$ cat src/rtl/link_id_sequencer_pkg.sv
// Shared types and default constants for the link-ID sequencer slice.
package link_seq_pkg;

    typedef enum logic [2:0] {
        IDLE,
        SETUP,
        FIRE,
        TAIL,
        GAP
    } link_seq_state_t;

    localparam int LINK_ID_RESERVED   = 0;
    localparam int DEFAULT_FIFO_DEPTH = 4;
    localparam int DEFAULT_GAP_CYCLES = 1100;
    localparam int DEFAULT_ID_W       = 6;

endpackage

$ cat src/rtl/link_id_sequencer_if.sv
// Request handshake between the MAC side (master) and the link-ID sequencer (slave).
interface link_id_sequencer_if
    import link_seq_pkg::*;
#(
    parameter int ID_W = DEFAULT_ID_W
) ();

    logic            req_valid;
    logic [ID_W-1:0] req_id;
    logic            req_ready;

    modport master (output req_valid, output req_id, input req_ready);
    modport slave  (input req_valid, input req_id, output req_ready);

endinterface

$ cat src/rtl/link_id_sequencer_fifo.sv
// Circular request queue with explicit occupancy count; DEPTH must be a power of two.
module link_id_fifo
    import link_seq_pkg::*;
#(
    parameter int DEPTH = DEFAULT_FIFO_DEPTH,
    parameter int WIDTH = DEFAULT_ID_W
) (
    input  logic                     clk,
    input  logic                     n_rst,
    input  logic                     push_i,
    input  logic [WIDTH-1:0]         push_data_i,
    input  logic                     pop_i,
    output logic [WIDTH-1:0]         pop_data_o,
    output logic                     full_o,
    output logic                     empty_o,
    output logic [$clog2(DEPTH):0]   count_o
);

    localparam int AW    = $clog2(DEPTH);
    localparam int CNT_W = AW + 1;

    logic [WIDTH-1:0] mem_q [DEPTH];
    logic [AW-1:0]    wr_ptr_q;
    logic [AW-1:0]    rd_ptr_q;
    logic [CNT_W-1:0] count_q;
    logic             push_ok;
    logic             pop_ok;

    assign full_o     = (count_q == CNT_W'(DEPTH));
    assign empty_o    = (count_q == '0);
    assign count_o    = count_q;
    assign pop_data_o = mem_q[rd_ptr_q];
    assign push_ok    = push_i && !full_o;
    assign pop_ok     = pop_i && !empty_o;

    // NOTE: storage carries no reset; the count alone decides which entries are valid.
    always_ff @(posedge clk) begin
        if (push_ok) begin
            mem_q[wr_ptr_q] <= push_data_i;
        end
    end

    // Pointers wrap naturally because DEPTH is a power of two.
    always_ff @(posedge clk or negedge n_rst) begin
        if (!n_rst) begin
            wr_ptr_q <= '0;
            rd_ptr_q <= '0;
            count_q  <= '0;
        end else begin
            if (push_ok) begin
                wr_ptr_q <= wr_ptr_q + AW'(1);
            end
            if (pop_ok) begin
                rd_ptr_q <= rd_ptr_q + AW'(1);
            end
            case ({push_ok, pop_ok})
                2'b10:   count_q <= count_q + CNT_W'(1);
                2'b01:   count_q <= count_q - CNT_W'(1);
                default: count_q <= count_q;
            endcase
        end
    end

endmodule

$ cat src/rtl/link_id_sequencer.sv
// Queues link-ID requests and issues them to M_LEN as SETUP/FIRE/TAIL followed by a guard gap.
// Optional early gap termination via mlen_done when LINK_SEQ_DONE_EN is defined.
module link_id_sequencer
    import link_seq_pkg::*;
#(
    parameter int FIFO_DEPTH = DEFAULT_FIFO_DEPTH,
    parameter int GAP_CYCLES = DEFAULT_GAP_CYCLES,
    parameter int ID_W       = DEFAULT_ID_W
) (
    input  logic                          clk,
    input  logic                          n_rst,
    link_id_sequencer_if.slave            req_if,
`ifdef LINK_SEQ_DONE_EN
    input  logic                          mlen_done,
`endif
    output logic [ID_W-1:0]               link_id,
    output logic                          id_enable,
    output logic                          busy,
    output logic [$clog2(FIFO_DEPTH):0]   fifo_count,
    output logic                          err_zero_id
);

    localparam int              GAP_W       = $clog2(GAP_CYCLES + 1);
    localparam logic [GAP_W-1:0] GAP_LOAD   = GAP_W'(GAP_CYCLES - 1);
    localparam logic [ID_W-1:0] ID_RESERVED = ID_W'(LINK_ID_RESERVED);

    link_seq_state_t state_q, state_d;
    logic [ID_W-1:0]  id_q, id_d;
    logic [GAP_W-1:0] gap_q, gap_d;
    logic [ID_W-1:0]  link_id_q, link_id_d;
    logic             id_enable_q, id_enable_d;
    logic             busy_q, busy_d;
    logic             err_zero_q, err_zero_d;

    logic             req_fire;
    logic             fifo_push;
    logic             fifo_pop;
    logic             fifo_full;
    logic             fifo_empty;
    logic [ID_W-1:0]  fifo_head;
    logic             gap_done;

`ifdef LINK_SEQ_DONE_EN
    assign gap_done = mlen_done;
`else
    assign gap_done = 1'b0;
`endif

    // Ready holds low during reset so nothing is taken before the queue is usable.
    assign req_if.req_ready = n_rst & ~fifo_full;
    assign req_fire         = req_if.req_valid & req_if.req_ready;
    assign fifo_push        = req_fire && (req_if.req_id != ID_RESERVED);
    assign err_zero_d       = req_fire && (req_if.req_id == ID_RESERVED);

    link_id_fifo #(
        .DEPTH (FIFO_DEPTH),
        .WIDTH (ID_W)
    ) u_fifo (
        .clk         (clk),
        .n_rst       (n_rst),
        .push_i      (fifo_push),
        .push_data_i (req_if.req_id),
        .pop_i       (fifo_pop),
        .pop_data_o  (fifo_head),
        .full_o      (fifo_full),
        .empty_o     (fifo_empty),
        .count_o     (fifo_count)
    );

    // NOTE: every always_comb output gets a default first, so no path can infer a latch.
    always_comb begin
        state_d  = state_q;
        id_d     = id_q;
        gap_d    = gap_q;
        fifo_pop = 1'b0;
        case (state_q)
            IDLE: begin
                if (!fifo_empty) begin
                    fifo_pop = 1'b1;
                    id_d     = fifo_head;
                    state_d  = SETUP;
                end
            end
            SETUP: state_d = FIRE;
            FIRE:  state_d = TAIL;
            TAIL: begin
                state_d = GAP;
                gap_d   = GAP_LOAD;
            end
            GAP: begin
                if (gap_done || (gap_q == '0)) begin
                    state_d = IDLE;
                end else begin
                    gap_d = gap_q - GAP_W'(1);
                end
            end
            default: state_d = IDLE;
        endcase

        // Outputs are decoded from the next state so they can be registered without lag.
        link_id_d   = (state_d inside {SETUP, FIRE, TAIL}) ? id_d : '0;
        id_enable_d = (state_d == FIRE);
        busy_d      = (state_d != IDLE);
    end

    // NOTE: state registers use non-blocking assignment so every flop samples pre-edge values.
    always_ff @(posedge clk or negedge n_rst) begin
        if (!n_rst) begin
            state_q     <= IDLE;
            id_q        <= '0;
            gap_q       <= '0;
            link_id_q   <= '0;
            id_enable_q <= 1'b0;
            busy_q      <= 1'b0;
            err_zero_q  <= 1'b0;
        end else begin
            state_q     <= state_d;
            id_q        <= id_d;
            gap_q       <= gap_d;
            link_id_q   <= link_id_d;
            id_enable_q <= id_enable_d;
            busy_q      <= busy_d;
            err_zero_q  <= err_zero_d;
        end
    end

    assign link_id     = link_id_q;
    assign id_enable   = id_enable_q;
    assign busy        = busy_q;
    assign err_zero_id = err_zero_q;

endmodule

$ cat src/flat_wrapper.sv
// flat-port wrapper written by rule: the top's interface ports become plain ports
module link_id_sequencer_flat import link_seq_pkg::*;
#(
    parameter int FIFO_DEPTH = DEFAULT_FIFO_DEPTH,
    parameter int GAP_CYCLES = DEFAULT_GAP_CYCLES,
    parameter int ID_W       = DEFAULT_ID_W
)
  (clk, n_rst, link_id, id_enable, busy, fifo_count, err_zero_id, req_if_req_valid, req_if_req_id, req_if_req_ready);
  link_id_sequencer_if #(.ID_W(ID_W)) req_if_i ();
  input  logic clk;
  input  logic n_rst;
  output logic [ID_W-1:0] link_id;
  output logic id_enable;
  output logic busy;
  output logic [$clog2(FIFO_DEPTH):0] fifo_count;
  output logic err_zero_id;
  input wire logic [$bits(req_if_i.req_valid)-1:0] req_if_req_valid;
  input wire logic [$bits(req_if_i.req_id)-1:0] req_if_req_id;
  output wire logic [$bits(req_if_i.req_ready)-1:0] req_if_req_ready;
  assign req_if_i.req_valid = req_if_req_valid;
  assign req_if_i.req_id = req_if_req_id;
  assign req_if_req_ready = req_if_i.req_ready;
  link_id_sequencer #(.FIFO_DEPTH(FIFO_DEPTH), .GAP_CYCLES(GAP_CYCLES), .ID_W(ID_W)) u_core (.clk(clk), .n_rst(n_rst), .req_if(req_if_i), .link_id(link_id), .id_enable(id_enable), .busy(busy), .fifo_count(fifo_count), .err_zero_id(err_zero_id));
endmodule
$ cat config.mk
export PLATFORM = asap7
export DESIGN_NAME = link_id_sequencer_flat
export DESIGN_NICKNAME = d
export VERILOG_FILES = /design/src/rtl/link_id_sequencer_pkg.sv /design/src/rtl/link_id_sequencer_if.sv /design/src/rtl/link_id_sequencer_fifo.sv /design/src/rtl/link_id_sequencer.sv /design/src/flat_wrapper.sv
export SDC_FILE = /design/constraint.sdc
export NUM_CORES = 1
export LEC_CHECK = 0
export ABC_AREA = 1
export BUFFER_PORTS_ARGS = -buffer_cell BUFx2_ASAP7_75t_R
export CAP_MARGIN = 25
export CORE_ASPECT_RATIO = 1.5
export CORE_MARGIN = 1
export CORE_UTILIZATION = 45
export CORNER = TC
export CTS_BUF_LIST = BUFx4_ASAP7_75t_R BUFx8_ASAP7_75t_R BUFx16f_ASAP7_75t_R
export DETAILED_ROUTE_END_ITERATION = 12
export HOLD_SLACK_MARGIN = 3.0
export PLACE_DENSITY = 0.73
export SETUP_SLACK_MARGIN = 30.0
export SYNTH_ARGS = -nofsm -noshare
export SYNTH_HDL_FRONTEND = slang
export SYNTH_SLANG_ARGS = --single-unit
$ cat constraint.sdc
# times in ps, capacitances in fF
create_clock -name clk -period 360 [get_ports clk]
set_input_delay 72 -clock clk [delete_from_list [all_inputs] [get_ports clk]]
set_output_delay 72 -clock clk [all_outputs]
set_load 5 [all_outputs]
==> results of run 1 <==
==> sequential cells by signal, indices dropped and copies added (netlist names) <==
name,flops
u_core.state_q,3
u_core.link_id,6
u_core.busy,1
u_core.gap_q,11
u_core.u_fifo.rd_ptr_q,2
u_core.u_fifo.count_o,3
u_core.err_zero_id,1
u_core.u_fifo.mem_q,24
u_core.id_q,6
u_core.id_enable,1
u_core.u_fifo.wr_ptr_q,2
==> final cells by class <==
class	count	area, um^2	area share, %
Multi-Input combinational cell	196	21.2	40.9
Sequential cell	60	20.6	39.8
Tap cell	88	2.57	4.94
Timing Repair Buffer	27	2.06	3.96
Inverter	39	1.78	3.43
Clock buffer	12	1.74	3.34
Tie cell	36	1.57	3.03
Clock inverter	4	0.321	0.618
==> cells by family (layout without fill, tap and decap cells) <==
| group | after synthesis | after routing | share of synthesized area, % |
|---|---|---|---|
| XOR/XNOR | 7 | 7 | 2.53 |
| buffers and inverters | 48 | 82 | 5.67 |
| other | 1 | 36 | 0.0984 |
| AND/OR/NAND/NOR | 74 | 74 | 18.5 |
| AO/OA/AOI/OAI | 115 | 115 | 26.8 |
| flip-flops | 60 | 60 | 46.4 |
==> worst paths after layout <==
path	start	endpoint	slack, ps	cells past startpoint
setup / recovery	u_core.u_fifo.count_o[0]$_DFFE_PN0P_	req_if_req_ready	50	4
hold / removal	req_if_req_id[1]	u_core.err_zero_id$_DFF_PN0_	40	3
setup reg to reg	u_core.u_fifo.count_o[0]$_DFFE_PN0P_	u_core.u_fifo.mem_q[0][3]$_DFFE_PP_	50	6
hold reg to reg	u_core.u_fifo.mem_q[3][4]$_DFFE_PP_	u_core.u_fifo.mem_q[3][4]$_DFFE_PP_	64	2
max in group asynchronous	n_rst	u_core.gap_q[4]$_DFFE_PN0P_	279	2
min in group asynchronous	n_rst	u_core.link_id[2]$_DFF_PN0_	42	2
==> report_power, final <==
| part | switching, mW | internal, mW | leakage [nW] |
|---|---|---|---|
| Sequential | 0.0340 | 0.253 | 11.7 |
| Combinational | 0.106 | 0.0898 | 26.8 |
| Clock | 0.0774 | 0.0962 | 2.69 |
| Total | 0.217 | 0.440 | 41.2 |
==> stage by stage <==
step                hold WS, ps  instance area, um^2  total power [mW]
floorplan                  50.8                 46.0             0.463
global placement           62.8                 49.9             0.487
detailed placement         63.7                 49.9             0.490
CTS                        39.9                 51.9             0.660
global route               37.7                 51.9             0.681
finish                     40.5                 51.9             0.657
==> cell usage in the layout, fill, tap and decap left out, types with 2 or more instances in the layout <==
master and count:
AO21x1 49, INVx1 37, OAI21x1 37, DFFASRHQNx1 36
TIEHIx1 36, DFFHQNx1 24, BUFx2 21, AND2x2 19
NAND2x1 18, AOI21x1 15, OA21x2 12, NOR2x1 11
BUFx4 9, NAND3x1 7, XOR2x2 7, BUFx3 6
NAND2x2 5, AND3x1 4, NOR2x2 3, INVx2 2
NAND3x2 2, INVx3 2, BUFx16f 2
==> layer usage <==
metal,wire length [um],GRT usage [%],up-vias
M1,-,-,1095
M2,257,13.2,1536
M6,0,0,0
M4,37,2.14,21
M7,0,0,-
M5,20,2.68,0
M3,396,14.9,90
==> worst reg2reg max path, delay by kind of cell, from the launching register on <==
family	cells	stage delay [ps]
flops	1	79
simple gates	4	175
compound gates	2	43
==> results.cfg, run 1 <==
[grt]
gr-total-overflow = 0
grt_first_pass_wirelength_um = 1230
grt.total_usage_pct = 6.80
grt_start_max_net_pins = 37
grt_pass1_vias = 2695

[setup_path]
path_class = reg2out
critPathLaunchType = flop
cp.arrival_ps = 238
slowest_stage = DFFASRHQNx1
critical_path.top_delay_family = flip-flops
setup.worst_path.end_class = primary output
critPathMaxFanout = 4
crit_buf_inv = 2
critical_path.max_stage_delay_ps = 79
crit_chain = NAND2x1, OAI21x1, INVx1, BUFx2
critPathRequiredTime_ps = 288

[status]
status = completed

[placed_design]
placed_cells = 446
pre_cts_ws_ps = 51.0
port_buffers = 21
detailed_place_hpwl_um = 561
gp_congestion = 0.525

[final_layout]
drive_gt1_share_pct = 25.7
final_cells = 462
fin_util_pct = 54.3
area_growth_pct = 16.8
diodes = 0
nFillCells = 531
nNetsFinal = 378

[synthesis]
synth_cells = 305
syn_area_per_cell_um2 = 0.146
synth_area_leaders = DFFASRHQNx1, DFFHQNx1, OAI21x1
yosys-top-cells-count = AO21x1, INVx1, OAI21x1, DFFASRHQNx1, DFFHQNx1
ys_types = 29
ys_ff_latch = 60
synth.most_common_cell = AO21x1
yosysWarnings = 1
synth.yosys.seq_area_share_pct = 46.4
yosys.area.top_type = DFFASRHQNx1
yosysTopAreaCellShare_pct = 30.7
ys.flop_type = DFFASRHQNx1
synth-async-reset-ratio_pct = 60.0
syn_area_um2 = 44.5

[pwr]
ir_drop_mv = 2.89
powerDensity_nw_per_um2 = 12700
power.leakage_nw = 41.2

[min_path]
hold_class = in2reg

[die]
initial_core_util_pct = 46.5
die_w_um = 10.1
die-area_um2 = 143
rows = 44
ioPinCount = 22
core_um2 = 95.6
die_y_um = 14.2

[sta]
tightest_slew_ps = 118
fmax_mhz = 3220
tns_ps = 0
worst_slack_ps = 49.8
rsz0062_at_grt = no
drv_slew = 0
slew_headroom_pct = 63.2
finalHoldViolCount = 0
setup_viol = 0
skew_ps = 3.98
final.period_utilization_pct = 86.2
min_period_ps = 310

[routing]
ant_nets = 0
drt_iter0_markers = 68
drc = 0
vias_per_cell = 5.94
wl_per_cell_um = 1.54
drt-total-wl_um = 712
first_pass_iters = 3
num_vias = 2742

[clock_tree]
cts_setup_buffers = 0
clockBufferDepth = 2
cts_tree = done
postCtsHoldBufs = 0
cts-root-buf = BUFx4
clkTransAtPathRegs_ps = 21
clock_latency_ps = 62
post_cts_resized = 0
numCtsBuffers = 9
cts_sinks = 60
htree_levels = 3

[job]
max-cap-violations = 0
No activity file was read; power rests on OpenSTA's default activity.
==> run 2, diff against run 1 <==
--- a/config.mk
+++ b/config.mk
@@ -10,12 +10,12 @@
 export CAP_MARGIN = 25
 export CORE_ASPECT_RATIO = 1.5
 export CORE_MARGIN = 1
-export CORE_UTILIZATION = 45
+export CORE_UTILIZATION = 55
 export CORNER = TC
 export CTS_BUF_LIST = BUFx4_ASAP7_75t_R BUFx8_ASAP7_75t_R BUFx16f_ASAP7_75t_R
 export DETAILED_ROUTE_END_ITERATION = 12
 export HOLD_SLACK_MARGIN = 3.0
-export PLACE_DENSITY = 0.73
+export PLACE_DENSITY = 0.84
 export SETUP_SLACK_MARGIN = 30.0
 export SYNTH_ARGS = -nofsm -noshare
 export SYNTH_HDL_FRONTEND = slang
==> run 2 against run 1 <==
  * Cell count decreased by 1.7%
  * Highest routed layer unchanged
  * Clock-buffer cell count is 1 higher
  * Critical endpoint is now u_core.u_fifo.mem_q[0][1]$_DFFE_PP_
  * Worst hold slack got worse by 0.81 ps
  * Clock skew up 0.34 ps
  * Critical path type is now reg2reg
==> results.cfg, run 2 (synthesis gave the netlist of run 1 again) <==
[status]
status = completed

[setup_path]
critPathLaunchType = flop
critPathRequiredTime_ps = 407
cp.depth = 6
worstRegToRegCells = 6
setup.worst_path.end_class = flop
critical_path.max_stage_delay_ps = 77
crit_path_end = u_core.u_fifo.mem_q[0][1]$_DFFE_PP_
worstReg2RegStart = u_core.u_fifo.count_o[0]$_DFFE_PN0P_
path_class = reg2reg
crit_chain = NAND2x1, OAI21x1, NOR2x2, AND3x1, NAND2x1, OAI21x1
r2r_slack_ps = 51
r2r_end = u_core.u_fifo.mem_q[0][1]$_DFFE_PP_
cp.arrival_ps = 355
slowest_stage = DFFASRHQNx1
critPathMaxFanout = 14
critical_path.top_delay_family = simple AND/OR/NAND/NOR gates
crit_start = u_core.u_fifo.count_o[0]$_DFFE_PN0P_
crit_buf_inv = 0

[placed_design]
detailed_place_hpwl_um = 549
port_buffers = 21
gp_congestion = 0.532
pre_cts_ws_ps = 52.3

[routing]
drt-total-wl_um = 687
vias_per_cell = 6.13
drt_iter0_markers = 32
drc = 0
wl_per_cell_um = 1.51
first_pass_iters = 3
ant_nets = 0
num_vias = 2782

[sta]
final.period_utilization_pct = 85.7
fmax_mhz = 3240
min_period_ps = 309
drv_slew = 0
hold_slack_ps = 39.7
setup_viol = 0
worst_slack_ps = 51.3
finalHoldViolCount = 0
rsz0062_at_grt = no
tns_ps = 0
tightest_slew_ps = 119
slew_headroom_pct = 62.7
skew_ps = 4.32

[die]
die_w_um = 9.34
ioPinCount = 22
rows = 40
core_um2 = 78.7
die_y_um = 13.0
initial_core_util_pct = 56.5
die-area_um2 = 122

[final_layout]
diodes = 0
area_growth_pct = 15.3
mostFrequentLayoutCell = AO21x1
fin_util_pct = 65.1
largest_reg_flops = 24
layout_common_cells = AO21x1, INVx1, OAI21x1
nNetsFinal = 378
reg_top3 = u_core.u_fifo.mem_q x24, u_core.gap_q x11
drive_gt1_share_pct = 25.7
top_register = u_core.u_fifo.mem_q

[pwr]
ir_drop_mv = 3.46
swShare_pct = 33.5
pwr-share-seq_pct = 46.1
power.leakage_nw = 40.4
p_sw_uw = 209
internal-power_uw = 415
clockPowerShare_pct = 22.4
power_frac_comb_pct = 31.5
powerDensity_nw_per_um2 = 12200

[clock_tree]
clkTransAtPathRegs_ps = 19
cts_tree = done
postCtsHoldBufs = 0
clock_latency_ps = 62
clockBufferDepth = 2
cts-root-buf = BUFx4
numCtsBuffers = 9
cts_sinks = 60
post_cts_resized = 0
cts_setup_buffers = 0
htree_levels = 3

[grt]
grt_start_max_net_pins = 37
grt.total_usage_pct = 7.76
gr-total-overflow = 0
grt_first_pass_wirelength_um = 1200
grt_pass1_vias = 2700

[job]
max-cap-violations = 0

[min_path]
hold_class = in2async
run 2: cell count changes in the layout (fill, tap and decap cells not counted), sizes merged:
cell  before  now
BUF       39   40
INV       43   42
run 2: cell type report:
class	instances	area, um^2
multi-input combinational	196	21.2
timing repair buffer	27	2.06
clock buffer	13	1.40
tap	80	2.33
sequential	60	20.6
fill	434	27.5
tie	36	1.57
clock inverter	3	0.204
inverter	39	1.78
run 2: power by group through the flow:
| stage | clock network [mW] | logic, mW | registers, mW |
|---|---|---|---|
| after floorplan | 0 | 0.172 | 0.291 |
| after global placement | 0 | 0.193 | 0.293 |
| after detailed placement | 0 | 0.197 | 0.294 |
| after CTS | 0.141 | 0.197 | 0.287 |
| after global routing | 0.148 | 0.206 | 0.290 |
| final | 0.140 | 0.196 | 0.288 |
run 2: metrics by stage:
step | power, mW | instance area, um^2 | std cells
2_1_floorplan | 0.463 | 46.0 | 340
3_3_place_gp | 0.486 | 49.6 | 438
3_5_place_dp | 0.490 | 49.6 | 438
4_1_cts | 0.626 | 51.2 | 454
5_1_grt | 0.644 | 51.2 | 454
6_report | 0.624 | 51.2 | 454
run 2: worst min path at each step:
stage,start,end,slack (ps)
6_report,n_rst,u_core.gap_q[7]$_DFFE_PN0P_,40
5_1_grt,req_if_req_id[1],u_core.err_zero_id$_DFF_PN0_,41
4_1_cts,req_if_req_id[5],u_core.err_zero_id$_DFF_PN0_,41
3_5_place_dp,u_core.u_fifo.mem_q[1][5]$_DFFE_PP_,u_core.u_fifo.mem_q[1][5]$_DFFE_PP_,63
3_3_place_gp,u_core.u_fifo.mem_q[3][5]$_DFFE_PP_,u_core.u_fifo.mem_q[3][5]$_DFFE_PP_,63
2_1_floorplan,n_rst,u_core.busy$_DFF_PN0_,51
run 2: routing by layer:
metal / global-route usage (%) / routed length (um) / vias up
M7: 0 / 0 / -
M6: 0 / 0 / 0
M5: 2.84 / 17 / 0
M4: 2.70 / 41 / 26
M3: 17.6 / 392 / 93
M2: 14.7 / 235 / 1568
M1: - / - / 1095
run 2: worst reg2reg max path: stages, from the launching register on:
cell	delay (ps)
DFFASRHQNx1	77
NAND2x1	33
OAI21x1	21
NOR2x2	23
AND3x1	68
NAND2x1	53
OAI21x1	21
==> run 3, diff against run 2 <==
--- a/config.mk
+++ b/config.mk
@@ -5,7 +5,7 @@
 export SDC_FILE = /design/constraint.sdc
 export NUM_CORES = 1
 export LEC_CHECK = 0
-export ABC_AREA = 1
+export ABC_AREA = 0
 export BUFFER_PORTS_ARGS = -buffer_cell BUFx2_ASAP7_75t_R
 export CAP_MARGIN = 25
 export CORE_ASPECT_RATIO = 1.5
==> run 3 against run 2 <==
  * Global-route usage down 0.33 points
  * Via count down 7.0%
  * Critical path depth fell by 3
  * Wire length is 8.7% lower
  * Sequential power up 3%
  * Combinational power is 7% lower
  * Critical endpoint is now req_if_req_ready
  * Largest power group unchanged
==> results.cfg, run 3 <==
[status]
status = completed

[final_layout]
drive_gt1_share_pct = 30.8
mostFrequentLayoutCell = INVx1
top_register = u_core.u_fifo.mem_q
nNetsFinal = 358
diodes = 0
largest_reg_flops = 24
layout_common_cells = INVx1, DFFASRHQNx1, TIEHIx1
reg_top3 = u_core.u_fifo.mem_q x24, u_core.gap_q x11
area_growth_pct = 13.9
fin_util_pct = 63.9
nFillCells = 412

[setup_path]
crit_chain = NAND2x1, OA21x2, BUFx2
r2r_end = u_core.gap_q[6]$_DFFE_PN0P_
cp.arrival_ps = 247
critical_path.top_delay_family = flip-flops
crit_buf_inv = 1
r2r_slack_ps = 71
critPathLaunchType = flop
setup.worst_path.end_class = primary output
worstRegToRegCells = 5
critical_path.max_stage_delay_ps = 81
critPathMaxFanout = 6
crit_path_end = req_if_req_ready
worstReg2RegStart = u_core.state_q[1]$_DFF_PN0_
crit_start = u_core.u_fifo.count_o[0]$_DFFE_PN0P_
cp.depth = 3
slowest_stage = DFFASRHQNx1
critPathRequiredTime_ps = 288
path_class = reg2out

[synthesis]
synth-async-reset-ratio_pct = 60.0
synth_cells = 293
yosys.area.top_type = DFFASRHQNx1
ys.flop_type = DFFASRHQNx1
yosysWarnings = 1
synth.most_common_cell = INVx1
synth.yosys.seq_area_share_pct = 49.4
ys_ff_latch = 60
yosys-top-cells-count = INVx1, DFFASRHQNx1, AO21x1, DFFHQNx1, NOR2x1
syn_area_um2 = 41.8
ys_types = 38
synth_area_leaders = DFFASRHQNx1, DFFHQNx1, AO21x1
yosysTopAreaCellShare_pct = 32.7
syn_area_per_cell_um2 = 0.143

[clock_tree]
clkTransAtPathRegs_ps = 21
post_cts_resized = 0
cts-root-buf = BUFx4
cts_tree = done
cts_sinks = 60
postCtsHoldBufs = 0
clock_latency_ps = 61
clockBufferDepth = 2
cts_setup_buffers = 0
numCtsBuffers = 9
htree_levels = 3

[pwr]
power.leakage_nw = 36.8
total_power_uw = 608
ir_drop_mv = 2.75
powerDensity_nw_per_um2 = 12800

[grt]
grt_first_pass_wirelength_um = 1080
grt_pass1_vias = 2518
grt_start_max_net_pins = 38
grt.total_usage_pct = 7.43
gr-total-overflow = 0

[sta]
tightest_slew_ps = 113
tns_ps = 0
finalHoldViolCount = 0
drv_slew = 0
hold_slack_ps = 36.0
setup_viol = 0
min_period_ps = 319
final.period_utilization_pct = 88.6
rsz0062_at_grt = no
worst_slack_ps = 41.1
skew_ps = 4.33
slew_headroom_pct = 64.6
fmax_mhz = 3140

[die]
initial_core_util_pct = 56.1
die_y_um = 12.7
core_um2 = 74.5
ioPinCount = 22
die_w_um = 9.12
die-area_um2 = 116
rows = 39

[routing]
vias_per_cell = 5.99
first_pass_iters = 4
drt_iter0_markers = 59
ant_nets = 0
wl_per_cell_um = 1.45
drc = 0
num_vias = 2587
drt-total-wl_um = 627

[placed_design]
pre_cts_ws_ps = 54.0
port_buffers = 21
gp_congestion = 0.527
detailed_place_hpwl_um = 485

[min_path]
hold_class = in2async

[job]
max-cap-violations = 0
[run 3: cell types whose count changed in the layout (fill, tap and decap cells not counted), moves of 7 or more]
| cell | change |
|---|---|
| OR3x1 | +11 |
| OR2x2 | +7 |
| OAI21x1 | -35 |
| AO21x1 | -18 |
| OA211x2 | +14 |
| NOR2x1 | +9 |
| AOI21x1 | -10 |
[run 3: through the flow]
step | area, um^2 | cells
after detailed placement | 46.1 | 416
final | 47.6 | 432
after CTS | 47.6 | 432
after global routing | 47.6 | 432
after global placement | 46.1 | 416
after floorplan | 43.3 | 328
[run 3: area by class of cell]
type / instances / area (um^2) / share of cell area [%]
Tap cell: 78 / 2.27 / 4.78
Timing Repair Buffer: 23 / 1.71 / 3.59
Clock inverter: 6 / 0.408 / 0.858
Inverter: 40 / 1.75 / 3.68
Multi-Input combinational cell: 179 / 18.2 / 38.2
Clock buffer: 10 / 1.02 / 2.15
Sequential cell: 60 / 20.6 / 43.4
Tie cell: 36 / 1.57 / 3.31
[run 3: how the worst min path moves through the flow]
stage | startpoint | end | slack [ps] | depth (start not counted)
2_1_floorplan | n_rst | u_core.busy$_DFF_PN0_ | 51 | 0
3_3_place_gp | u_core.gap_q[10]$_DFFE_PN0P_ | u_core.gap_q[10]$_DFFE_PN0P_ | 61 | 1
3_5_place_dp | u_core.gap_q[5]$_DFFE_PN0P_ | u_core.gap_q[5]$_DFFE_PN0P_ | 62 | 1
4_1_cts | req_if_req_id[1] | u_core.u_fifo.mem_q[0][1]$_DFFE_PP_ | 35 | 2
5_1_grt | req_if_req_id[1] | u_core.u_fifo.mem_q[0][1]$_DFFE_PP_ | 32 | 2
6_report | n_rst | u_core.id_enable$_DFF_PN0_ | 36 | 2
[run 3: layer usage]
layer  track usage, %  up-vias  wire length (um)
M1                  -     1036                 -
M2               14.2     1407               214
M3               16.2      116               350
M4               1.82       28                36
M5               3.98        0                26
M6                  0        0                 0
M7                  0        -                 0
[run 3: cells by family (layout without fill, tap and decap cells)]
kind of cell | Yosys count | in the layout | share of synthesized area (%)
flops | 60 | 60 | 49.4
compound gates | 75 | 75 | 18.8
xor+xnor | 8 | 8 | 3.11
other cells | 1 | 36 | 0.105
simple gates | 96 | 96 | 21.6
buf+inv | 53 | 79 | 6.91
[run 3: report_power, final]
group | switching [mW] | leakage (nW) | internal (mW) | total [mW]
combinational | 0.0858 | 23.4 | 0.0963 | 0.182
clock | 0.0720 | 1.60 | 0.0556 | 0.128
sequential | 0.0456 | 11.7 | 0.253 | 0.298
